File: src/rtl/regfile_pkg.sv
`default_nettype none
// ============================================================================
//  Module      : regfile_pkg
//  Description : Shared constants for the multi-port register file:
//                default geometry, the address of R0 and the reset value.
//  Revision    : 1.0  initial release
// ============================================================================
package regfile_pkg;

    localparam int DEFAULT_DATA_W = 16;
    localparam int DEFAULT_ADDR_W = 4;

    // R0 also has a dedicated write port for multi-cycle unit results
    localparam int R0_ADDR = 0;

    localparam logic [DEFAULT_DATA_W-1:0] REG_RESET_VAL = '0;

endpackage
`default_nettype wire

File: src/rtl/regfile_scoreboard.sv
`default_nettype none
// ============================================================================
//  Module      : regfile_scoreboard
//  Description : One pending bit per register. A lock sets the bit and a
//                committed write clears it. When a lock and a write hit the
//                same register in one cycle, the lock wins because it belongs
//                to the younger operation. Two combinational busy lookups.
//                Optional macro: REGFILE_BYPASS_EN makes the lookups report
//                the post-edge state of any register written this cycle.
//  Revision    : 1.0  initial release
// ============================================================================
module regfile_scoreboard
    import regfile_pkg::*;
#(
    parameter int ADDR_W = DEFAULT_ADDR_W
) (
    input  logic              clk,
    input  logic              reset,
    input  logic              lockEn,
    input  logic [ADDR_W-1:0] lockAddr,
    input  logic              clrEn,      // general write after arbitration
    input  logic [ADDR_W-1:0] clrAddr,
    input  logic              clrR0,      // dedicated R0 port write
    input  logic [ADDR_W-1:0] rdAddr1,
    input  logic [ADDR_W-1:0] rdAddr2,
    output logic              busy1,
    output logic              busy2
);

    localparam int DEPTH = 1 << ADDR_W;

    logic [DEPTH-1:0] r_pending;

    // Pending bits: a lock overrides a clear to the same register
    always_ff @(posedge clk) begin
        if (reset) begin
            r_pending <= '0;
        end else begin
            for (int i = 0; i < DEPTH; i++) begin
                if (lockEn && (lockAddr == ADDR_W'(i))) begin
                    r_pending[i] <= 1'b1;
                end else if ((clrEn && (clrAddr == ADDR_W'(i))) ||
                             (clrR0 && (i == R0_ADDR))) begin
                    r_pending[i] <= 1'b0;
                end
            end
        end
    end

`ifdef REGFILE_BYPASS_EN
    logic w_wrote1;
    logic w_wrote2;
    logic w_lock1;
    logic w_lock2;

    // Registers being written this cycle report their post-edge pending state
    always_comb begin
        w_wrote1 = !reset && ((clrEn && (clrAddr == rdAddr1)) ||
                              (clrR0 && (rdAddr1 == ADDR_W'(R0_ADDR))));
        w_wrote2 = !reset && ((clrEn && (clrAddr == rdAddr2)) ||
                              (clrR0 && (rdAddr2 == ADDR_W'(R0_ADDR))));
        w_lock1  = !reset && lockEn && (lockAddr == rdAddr1);
        w_lock2  = !reset && lockEn && (lockAddr == rdAddr2);
        busy1    = w_wrote1 ? w_lock1 : r_pending[rdAddr1];
        busy2    = w_wrote2 ? w_lock2 : r_pending[rdAddr2];
    end
`else
    // Busy reflects only the pre-edge pending bits
    always_comb begin
        busy1 = r_pending[rdAddr1];
        busy2 = r_pending[rdAddr2];
    end
`endif

endmodule
`default_nettype wire

File: src/rtl/regfile_multiport.sv
`default_nettype none
// ============================================================================
//  Module      : regfile_multiport
//  Description : 2^ADDR_W x DATA_W register file with two asynchronous read
//                ports, one general write port, a dedicated R0 write port and
//                a per-register pending scoreboard for multi-cycle ops.
//                Optional macro: REGFILE_BYPASS_EN forwards data committing
//                this cycle to the read outputs (suppressed during reset).
//  Revision    : 1.0  initial release
// ============================================================================
module regfile_multiport
    import regfile_pkg::*;
#(
    parameter int DATA_W = DEFAULT_DATA_W,
    parameter int ADDR_W = DEFAULT_ADDR_W
) (
    input  logic              clk,
    input  logic              reset,
    input  logic [ADDR_W-1:0] rd_addr1,
    input  logic [ADDR_W-1:0] rd_addr2,
    output logic [DATA_W-1:0] rd_data1,
    output logic [DATA_W-1:0] rd_data2,
    output logic              rd_busy1,
    output logic              rd_busy2,
    input  logic              wr_en,
    input  logic [ADDR_W-1:0] wr_addr,
    input  logic [DATA_W-1:0] wr_data,
    input  logic              r0_wr_en,
    input  logic [DATA_W-1:0] r0_wr_data,
    output logic [DATA_W-1:0] r0_rd_data,
    input  logic              lock_en,
    input  logic [ADDR_W-1:0] lock_addr
);

    localparam int                DEPTH    = 1 << ADDR_W;
    localparam logic [ADDR_W-1:0] C_R0ADDR = ADDR_W'(R0_ADDR);

    logic [DATA_W-1:0] r_regs [DEPTH];
    logic              w_genWrEn;

    // The R0 port beats a general write that also targets R0
    always_comb begin
        w_genWrEn = wr_en && !(r0_wr_en && (wr_addr == C_R0ADDR));
    end

    // Data array update; reset clears everything and ignores writes
    always_ff @(posedge clk) begin
        if (reset) begin
            for (int i = 0; i < DEPTH; i++) begin
                r_regs[i] <= DATA_W'(REG_RESET_VAL);
            end
        end else begin
            if (w_genWrEn) begin
                r_regs[wr_addr] <= wr_data;
            end
            if (r0_wr_en) begin
                r_regs[C_R0ADDR] <= r0_wr_data;
            end
        end
    end

`ifdef REGFILE_BYPASS_EN
    // Forward the value about to commit; the R0 port takes priority at R0
    always_comb begin
        rd_data1   = r_regs[rd_addr1];
        rd_data2   = r_regs[rd_addr2];
        r0_rd_data = r_regs[C_R0ADDR];
        if (!reset) begin
            if (r0_wr_en && (rd_addr1 == C_R0ADDR)) begin
                rd_data1 = r0_wr_data;
            end else if (w_genWrEn && (rd_addr1 == wr_addr)) begin
                rd_data1 = wr_data;
            end
            if (r0_wr_en && (rd_addr2 == C_R0ADDR)) begin
                rd_data2 = r0_wr_data;
            end else if (w_genWrEn && (rd_addr2 == wr_addr)) begin
                rd_data2 = wr_data;
            end
            if (r0_wr_en) begin
                r0_rd_data = r0_wr_data;
            end else if (w_genWrEn && (wr_addr == C_R0ADDR)) begin
                r0_rd_data = wr_data;
            end
        end
    end
`else
    // Plain asynchronous reads of pre-edge contents
    always_comb begin
        rd_data1   = r_regs[rd_addr1];
        rd_data2   = r_regs[rd_addr2];
        r0_rd_data = r_regs[C_R0ADDR];
    end
`endif

    regfile_scoreboard #(
        .ADDR_W (ADDR_W)
    ) u_scoreboard (
        .clk      (clk),
        .reset    (reset),
        .lockEn   (lock_en),
        .lockAddr (lock_addr),
        .clrEn    (w_genWrEn),
        .clrAddr  (wr_addr),
        .clrR0    (r0_wr_en),
        .rdAddr1  (rd_addr1),
        .rdAddr2  (rd_addr2),
        .busy1    (rd_busy1),
        .busy2    (rd_busy2)
    );

endmodule
`default_nettype wire

File: config.mk
export PLATFORM = asap7
export DESIGN_NAME = regfile_multiport
export DESIGN_NICKNAME = d
export VERILOG_FILES = /design/src/rtl/regfile_pkg.sv /design/src/rtl/regfile_scoreboard.sv /design/src/rtl/regfile_multiport.sv
export SDC_FILE = /design/constraint.sdc
export NUM_CORES = 1
export LEC_CHECK = 0
export BUFFER_PORTS_ARGS = -buffer_cell BUFx2_ASAP7_75t_R
export CAP_MARGIN = 20
export CELL_PAD_IN_SITES_DETAIL_PLACEMENT = 0
export CELL_PAD_IN_SITES_GLOBAL_PLACEMENT = 1
export CORE_UTILIZATION = 30
export CORNER = BC
export CTS_CLUSTER_DIAMETER = 40
export DETAILED_ROUTE_END_ITERATION = 6
export PLACE_DENSITY_LB_ADDON = 0.08
export SLEW_MARGIN = 20
export SYNTH_ARGS = -nofsm -noshare
export SYNTH_HDL_FRONTEND = slang
export SYNTH_HIERARCHICAL = 1
export SYNTH_MINIMUM_KEEP_SIZE = 0
export SYNTH_SLANG_ARGS = --single-unit
File: constraint.sdc
# times in ps, capacitances in fF
create_clock -name clk -period 170 [get_ports clk]
set_input_delay 25.5 -clock clk [delete_from_list [all_inputs] [get_ports clk]]
set_output_delay 25.5 -clock clk [all_outputs]
set_load 1 [all_outputs]
==> flow_summary.toml, run 1 <==
[run_status]
status = "finished, violations left"
violations = "setup timing"

[finish]
syn2layout_area_growth_pct = 16.9
instances_no_fill = 2454
fin_nets = 2234
final_util_pct = 35.2
drive_above_1_share_pct = 52.2
fin_area_um2 = 283
diodes = 0

[placed_design]
port_buffers = 102
hpwl_um = 5530
placedCellCount = 2276
gp_congestion = 0.567
placed_area_um2 = 261

[pwr]
netSwitchingFraction_pct = 27.0
p_switching_mw = 1.62
finalPower_mw = 5.99
power_frac_clock_pct = 36.6
power_frac_seq_pct = 42.8
p_int_mw = 4.38
ir_worst_vdd_uv = 7680
power_density_mw_per_mm2 = 21100
combinationalPowerShare_pct = 20.6
leakagePower_nw = 205

[drt]
drc = 0
routedWlPerCell_um = 3.10
dr.pass1.iters = 4
final_antenna_net_count = 0
viasPerCell = 8.04
drtIter0Drc = 453
postRouteWirelength_um = 7600
dr_total_vias = 19742

[floorplanning]
start_util_pct = 30.1
ios = 103
die_area_um2 = 926
row_count = 105
core-area_um2 = 805
die_x_um = 30.4
die_h_um = 30.4

[critical_path]
critPathKind = "flop to output port"
regToRegEndpoint = "r_regs[0][8]"
crit_fanout = 3
cp_data_required_time_ps = 145
arrival_ps = 212
ff2ff_path_depth = 7
cp_cell_sequence = "NAND2x1, OA211x2, OA33x2, AND2x4, BUFx6f"
critPathLaunchType = "flop"
cpPeakStageDelay_ps = 48
critPathCaptureType = "output port"
r2r_setup_slack_ps = 30
r2r_start = "r_regs[0][8]"
cp_slowest_cell = "DFFHQNx1"
crit_start = "r_regs[7][11]"
crit_end = "rd_data1[11]"

[sta]
fin_crit_ps = 238
hold_viol = 0
slew_violations = 0
tns_ps = -2164
finClkSkew_ps = 0
worst_pin_slew_ps = 92.8
finalWorstSetupSlack_ps = -68.0
rsz0062_at_grt = "yes"
setup_viol = 36
post-route-period-util_pct = 140
max_slew_margin_pct = 71.0
max_freq_mhz = 4200

[synthesis]
async_flop_share_pct = 0
synth_cell_types = 29
synthCells = 1921
synth_warnings = 33
syn_area_um2 = 242
synthFlopType = "DFFHQNx1"
ys_ff_latch = 272
syn_nets = 1974
avgSynthCellArea_um2 = 0.126
yosysSeqAreaShare_pct = 32.7

[clock_network]
clock_tree.root_cell = "BUFx8"
cts_tree = "built"
clk_latency_ps = 68
cts_made_buffers = 18
cts_sinks = 272
cts_buffer_depth = 3
htreeDepth = 1
clkSlewWorstSetupHoldPaths_ps = 13

[flow_run]
drv_cap = 0

[worst_hold_path]
hold_path.class = "input port to flop"

[grt]
grt_pass1_wl_um = 10800
grt_pass1_vias = 17297
grt_max_degree = 34
overflow = 0
gr-usage-all-layers_pct = 9.57
[layout by cell type (no fill, tap or decap), drive strengths merged]
| cell | n |
|---|---|
| NAND2 | 286 |
| OA33 | 66 |
| BUF | 478 |
| AND3 | 12 |
| AOI21 | 15 |
| DFFHQN | 272 |
| OA21 | 246 |
| AO22 | 32 |
| OAI21 | 240 |
| NAND3 | 1 |
| OA211 | 272 |
| AND4 | 2 |
| AND2 | 36 |
| NOR2 | 21 |
| OR5 | 6 |
| OR2 | 8 |
| OR3 | 9 |
| AO21 | 10 |
| OR4 | 15 |
| INV | 164 |
[metal layers]
layer | vias to the layer above | wire length [µm] | GRT usage [%]
M1 | 7376 | - | -
M2 | 11343 | 3220 | 22.8
M3 | 890 | 3860 | 20.8
M4 | 133 | 379 | 1.26
M5 | 0 | 143 | 1.22
M6 | 0 | 0 | 0
M7 | - | 0 | 0
[cell usage after synthesis, types with 5 or more instances]
cell type	count	area share [%]
AND2x2	36	1.3
AND3x1	11	0.40
AO21x1	10	0.36
AO22x1	22	1.2
AO22x2	10	0.60
AOI21x1	15	0.72
BUFx12f	5	0.54
BUFx2	132	4.0
BUFx3	30	1.1
BUFx4f	12	0.58
BUFx6f	31	1.9
DFFHQNx1	272	33
INVx1	161	2.9
NAND2x1	286	10
NOR2x1	21	0.76
OA211x2	272	13
OA21x2	246	10
OA33x2	66	4.0
OAI21x1	240	12
OR2x2	8	0.29
OR3x1	8	0.29
OR4x1	15	0.63
OR5x1	6	0.29
[how the worst min path moves through the flow]
stage | from | end | depth (start not counted)
detailed placement | u_scoreboard/r_pending[6] | u_scoreboard/r_pending[6] | 2
global placement | r_regs[9][8] | r_regs[9][8] | 2
floorplan | reset | u_scoreboard/r_pending[0] | 1
global route | wr_data[3] | r_regs[4][3] | 3
finish | wr_data[3] | r_regs[4][3] | 3
CTS | wr_data[3] | r_regs[4][3] | 3
[worst max-delay path, delay by kind of cell (launching register included)]
family          cells  cell delay [ps]
simple gates        2               25
compound gates      2               56
flops               1               48
buf+inv             1               12
[flip-flops by register name (all words and copies together) (netlist names)]
| register | count |
|---|---|
| u_scoreboard/r_pending | 16 |
| r_regs | 256 |
[through the flow]
stage          worst slack, ps  hold WS, ps
2_1_floorplan            0.665         21.8
3_3_place_gp             -49.6         45.5
3_5_place_dp             -51.3         45.6
4_1_cts                  -73.3        0.324
5_1_grt                  -75.9         1.09
6_report                 -68.0         2.66
[final cells by class]
cell class	count	area [µm²]
clock inverter	2	0.190
multi-input combinational	1277	138
sequential	272	79.4
clock buffer	28	7.45
inverter	162	7.33
timing repair buffer	450	43.7
tap	263	7.67
fill	3958	522
[power by group through the flow]
stage	combinational, mW	sequential, mW	clock (mW)
2_1_floorplan	0.829	2.64	0
3_3_place_gp	1.10	2.64	0
3_5_place_dp	1.10	2.64	0
4_1_cts	1.23	2.57	2.23
5_1_grt	1.29	2.56	2.29
6_report	1.24	2.56	2.19
[repair_timing]
action                                 4_1_cts  5_1_grt
hold buffers                                83        0
gates resized for setup                     92       12
setup endpoints to repair                   50       47
endpoints found under the hold margin      272        0
pin swaps                                   69       32
gates cloned                                 0        0
setup buffers                               41       24
[cell families (layout without fill, tap and decap cells)]
logic type	Yosys count	count (layout)	synth area share, %
AND/OR/NAND/NOR	396	396	14.5
flip-flops	272	272	32.7
buffers and inverters	372	642	11.0
AO/OA/AOI/OAI	881	881	41.8
No activity file was read; power rests on OpenSTA's default activity.
==> run 2: changes to the inputs <==
CELL_PAD_IN_SITES_DETAIL_PLACEMENT = 2   (was 0)
CELL_PAD_IN_SITES_GLOBAL_PLACEMENT = 2   (was 1)
==> flow_summary.toml, run 2 (synthesis results as in run 1) <==
[flow_run]
drv_cap = 0

[sta]
slew_violations = 0
finClkSkew_ps = 0
setup_viol = 36
max_slew_margin_pct = 62.0
post-route-period-util_pct = 141
fin_crit_ps = 239
worst_pin_slew_ps = 122
finalWorstSetupSlack_ps = -69.1
max_freq_mhz = 4180
rsz0062_at_grt = "yes"
hold_viol = 0
tns_ps = -2181

[pwr]
leakagePower_nw = 208
power_density_mw_per_mm2 = 20800
p_switching_mw = 1.61
netSwitchingFraction_pct = 27.1
ir_worst_vdd_uv = 7630
power_frac_clock_pct = 35.4
p_int_mw = 4.34
finalPower_mw = 5.95
combinationalPowerShare_pct = 21.5
power_frac_seq_pct = 43.0

[run_status]
violations = "setup timing"
status = "finished, violations left"

[critical_path]
cpPeakStageDelay_ps = 48
path_buf_inv = 1
arrival_ps = 214
cp_top_family = "compound AO/OA/AOI/OAI gates"
critPathCaptureType = "output port"
critPathLaunchType = "flop"
cp_cell_sequence = "NAND2x1, OA211x2, OA33x2, AND2x4, BUFx6f"
crit_fanout = 3
cp_data_required_time_ps = 145
critPathKind = "flop to output port"
cp_slowest_cell = "DFFHQNx1"

[clock_network]
clock_tree.root_cell = "BUFx8"
cts_made_buffers = 18
clkSlewWorstSetupHoldPaths_ps = 15
cts_sinks = 272
cts_tree = "built"
cts_buffer_depth = 3
clk_latency_ps = 67
htreeDepth = 1

[placed_design]
placed_area_um2 = 263
gp_congestion = 0.576
hpwl_um = 5740
port_buffers = 102

[grt]
grt_pass1_vias = 18588
grt_max_degree = 49
overflow = 0
gr-usage-all-layers_pct = 9.90
grt_pass1_wl_um = 11300

[drt]
dr.pass1.iters = 4
final_antenna_net_count = 0
wl_m3_um = 4000
wirelength_m2_um = 3390
drc = 0
dr_wl_m4_um = 297
drtIter0Drc = 436
dr_total_vias = 19905
routedWlPerCell_um = 3.18
postRouteWirelength_um = 7860
viasPerCell = 8.05

[floorplanning]
die_h_um = 30.4
die_area_um2 = 926
die_x_um = 30.4
core-area_um2 = 805
ios = 103
start_util_pct = 30.1
row_count = 105

[finish]
top_regs = "r_regs: 256 flops, u_scoreboard/r_pending: 16 flops"
syn2layout_area_growth_pct = 18.0
mostFrequentLayoutCells = "NAND2x1 (286), OA211x2 (272), DFFHQNx1 (271)"
fill_cells = 4669
fin_nets = 2252
drive_above_1_share_pct = 52.4
diodes = 0
final_common_cell = "NAND2x1"
fin_area_um2 = 286
largest_register_ffs = 256
largest-register = "r_regs"

[worst_hold_path]
hold_path.class = "input port to flop"
-- run 2: cell types whose count changed in the layout (fill, tap and decap cells not counted), sizes merged --
cell and change:
BUF +20, INV -1
-- run 2: layout make-up --
cell class | instances | area (µm²) | share of cell area (%)
Clock buffer | 30 | 7.25 | 2.53
Clock inverter | 1 | 0.0729 | 0.0255
Inverter | 162 | 7.33 | 2.56
Multi-Input combinational cell | 1277 | 138 | 48.3
Sequential cell | 272 | 79.3 | 27.7
Tap cell | 263 | 7.67 | 2.68
Timing Repair Buffer | 468 | 46.4 | 16.2
-- run 2: metrics by stage --
step                      hold slack, ps  utilization, %  cells  worst slack [ps]
after global routing                2.00            35.5   2473             -78.5
after detailed placement            46.2            32.7   2295             -45.2
after floorplan                     21.8               -   1921             0.665
after global placement              45.8            32.7   2295             -46.7
final                               2.86            35.5   2473             -69.1
after CTS                          0.108            35.2   2455             -76.3
-- run 2: worst paths after layout --
kind | from | end | slack [ps] | depth (start not counted)
min | wr_data[3] | r_regs[1][3] | 3 | 3
max | r_regs[6][3] | rd_data1[3] | -69 | 5
min reg2reg | r_regs[1][4] | r_regs[1][4] | 46 | 2
max reg2reg | r_regs[0][7] | r_regs[0][7] | 39 | 6
-- run 2: worst reg2reg max path: stages, from the launching register on --
cell	delay, ps
DFFHQNx1	42
BUFx3	16
BUFx3	12
NOR2x1	7
AO22x1	20
AO22x2	19
BUFx2	13
-- run 2: power groups by stage --
| stage | clock (mW) | combinational, mW | sequential (mW) |
|---|---|---|---|
| global route | 2.22 | 1.34 | 2.56 |
| CTS | 2.15 | 1.26 | 2.56 |
| global placement | 0 | 1.13 | 2.64 |
| detailed placement | 0 | 1.13 | 2.64 |
| floorplan | 0 | 0.829 | 2.64 |
| finish | 2.11 | 1.28 | 2.56 |
-- run 2: layer usage --
| metal | GRT usage [%] | part of all wire, % | vias to the layer above |
|---|---|---|---|
| M1 | - | - | 7413 |
| M2 | 23.4 | 43 | 11688 |
| M3 | 21.6 | 51 | 682 |
| M4 | 1.18 | 3.8 | 122 |
| M5 | 1.37 | 2.2 | 0 |
| M6 | 0 | 0 | 0 |
| M7 | 0 | 0 | - |
-- run 2: what timing repair did --
action,4_1_cts,5_1_grt
setup endpoints to repair,50,47
cloned,0,0
hold endpoints to repair,272,0
resized for setup,90,22
pin swaps,75,27
setup buffers,42,20
hold buffers,88,0
==> run 3: changes to the inputs <==
CORE_MARGIN = 1   (was unset)
MAX_ROUTING_LAYER = M5   (was unset)
==> flow_summary.toml, run 3 (synthesis results as in run 1) <==
[clock_network]
cts_made_buffers = 18
htreeDepth = 1
clkSlewWorstSetupHoldPaths_ps = 15
clk_latency_ps = 68
cts_buffer_depth = 3
clock_tree.root_cell = "BUFx8"
cts_tree = "built"
cts_sinks = 272

[placed_design]
hpwl_um = 5760
placed_area_um2 = 266
gp_congestion = 0.664
port_buffers = 102

[critical_path]
critPathKind = "flop to output port"
critPathLaunchType = "flop"
crit_fanout = 3
cp_top_family = "compound AO/OA/AOI/OAI gates"
arrival_ps = 216
cpPeakStageDelay_ps = 48
path_buf_inv = 1
critPathCaptureType = "output port"
cp_slowest_cell = "DFFHQNx1"
cp_data_required_time_ps = 145
cp_cell_sequence = "NAND2x1, OA211x2, OA33x2, AND2x4, BUFx6f"

[finish]
final_common_cell = "NAND2x1"
mostFrequentLayoutCells = "NAND2x1 (286), OA211x2 (272), DFFHQNx1 (269)"
drive_above_1_share_pct = 52.9
diodes = 0
fin_area_um2 = 288
fin_nets = 2272
top_regs = "r_regs: 256 flops, u_scoreboard/r_pending: 16 flops"
largest-register = "r_regs"
syn2layout_area_growth_pct = 18.8
fill_cells = 4635
largest_register_ffs = 256

[sta]
max_slew_margin_pct = 55.7
rsz0062_at_grt = "yes"
whs_ps = 6.41
setup_viol = 35
hold_viol = 0
finClkSkew_ps = 0
max_freq_mhz = 4150
slew_violations = 0
fin_crit_ps = 241
worst_pin_slew_ps = 142
post-route-period-util_pct = 142
finalWorstSetupSlack_ps = -71.2

[floorplanning]
ios = 103
start_util_pct = 30.1
die_h_um = 30.4
die_x_um = 30.4
die_area_um2 = 926
core-area_um2 = 805
row_count = 105

[drt]
routedWlPerCell_um = 3.15
drtIter0Drc = 449
postRouteWirelength_um = 7860
wirelength_m2_um = 3410
final_antenna_net_count = 0
drc = 0
dr.pass1.iters = 5
viasPerCell = 7.97
dr_total_vias = 19870
wl_m3_um = 4060
dr_wl_m4_um = 257

[run_status]
violations = "setup timing"
status = "finished, violations left"

[pwr]
leakagePower_nw = 211
finalPower_mw = 5.98
power_density_mw_per_mm2 = 20800
ir_worst_vdd_uv = 7850

[grt]
grt_pass1_wl_um = 11400
overflow = 0
grt_pass1_vias = 18588
grt_max_degree = 55
gr-usage-all-layers_pct = 12.9

[worst_hold_path]
hold_path.class = "input port to flop"

[flow_run]
drv_cap = 0
-- run 3: worst paths after layout --
path,cells past startpoint,slack [ps],from,to
setup / recovery,5,-71,r_regs[7][12],rd_data2[12]
hold / removal,3,6,wr_data[10],r_regs[15][10]
setup reg to reg,6,39,r_regs[0][12],r_regs[0][12]
hold reg to reg,2,46,r_regs[8][11],r_regs[8][11]
-- run 3: layer usage --
layer,GRT usage [%],share of wire (%)
M2,23.5,43
M3,22.0,52
M4,1.12,3.3
M5,1.04,1.7
M6,-,0
M7,-,0
-- run 3: metrics by stage --
step / TNS, ps / util (%) / instances / setup WS [ps]
finish: -2174 / 35.8 / 2493 / -71.2
floorplan: 0 / - / 1921 / 0.665
detailed placement: -4207 / 33.1 / 2319 / -44.1
global placement: -4069 / 33.1 / 2319 / -43.9
global route: -2476 / 35.8 / 2493 / -77.2
CTS: -2404 / 35.5 / 2468 / -74.6
-- run 3: area by class of cell --
class | count | area, µm² | area share, %
Inverter | 162 | 7.33 | 2.55
Multi-Input combinational cell | 1277 | 138 | 47.8
Tap cell | 263 | 7.67 | 2.66
Timing Repair Buffer | 488 | 48.6 | 16.9
Clock buffer | 28 | 7.20 | 2.50
Clock inverter | 3 | 0.262 | 0.0911
Sequential cell | 272 | 79.4 | 27.5
-- run 3: timing repair --
item,CTS,global route
hold buffers,85,0
pin swaps,103,38
setup buffers,34,25
gates resized for setup,90,11
setup endpoints to repair,50,44
endpoints found under the hold margin,272,0
-- run 3: power by group --
part	switching (mW)	total (mW)	internal, mW
Clock	0.952	2.14	1.19
Combinational	0.607	1.28	0.671
Sequential	0.0614	2.56	2.50
-- run 3: worst register-to-register path: cells and delay by family (launching register included) --
| kind | cells | stage delay (ps) |
|---|---|---|
| DFF | 1 | 42 |
| and+or+nand+nor | 1 | 7 |
| buffers and inverters | 3 | 40 |
| AOI/OAI and AO/OA | 2 | 39 |
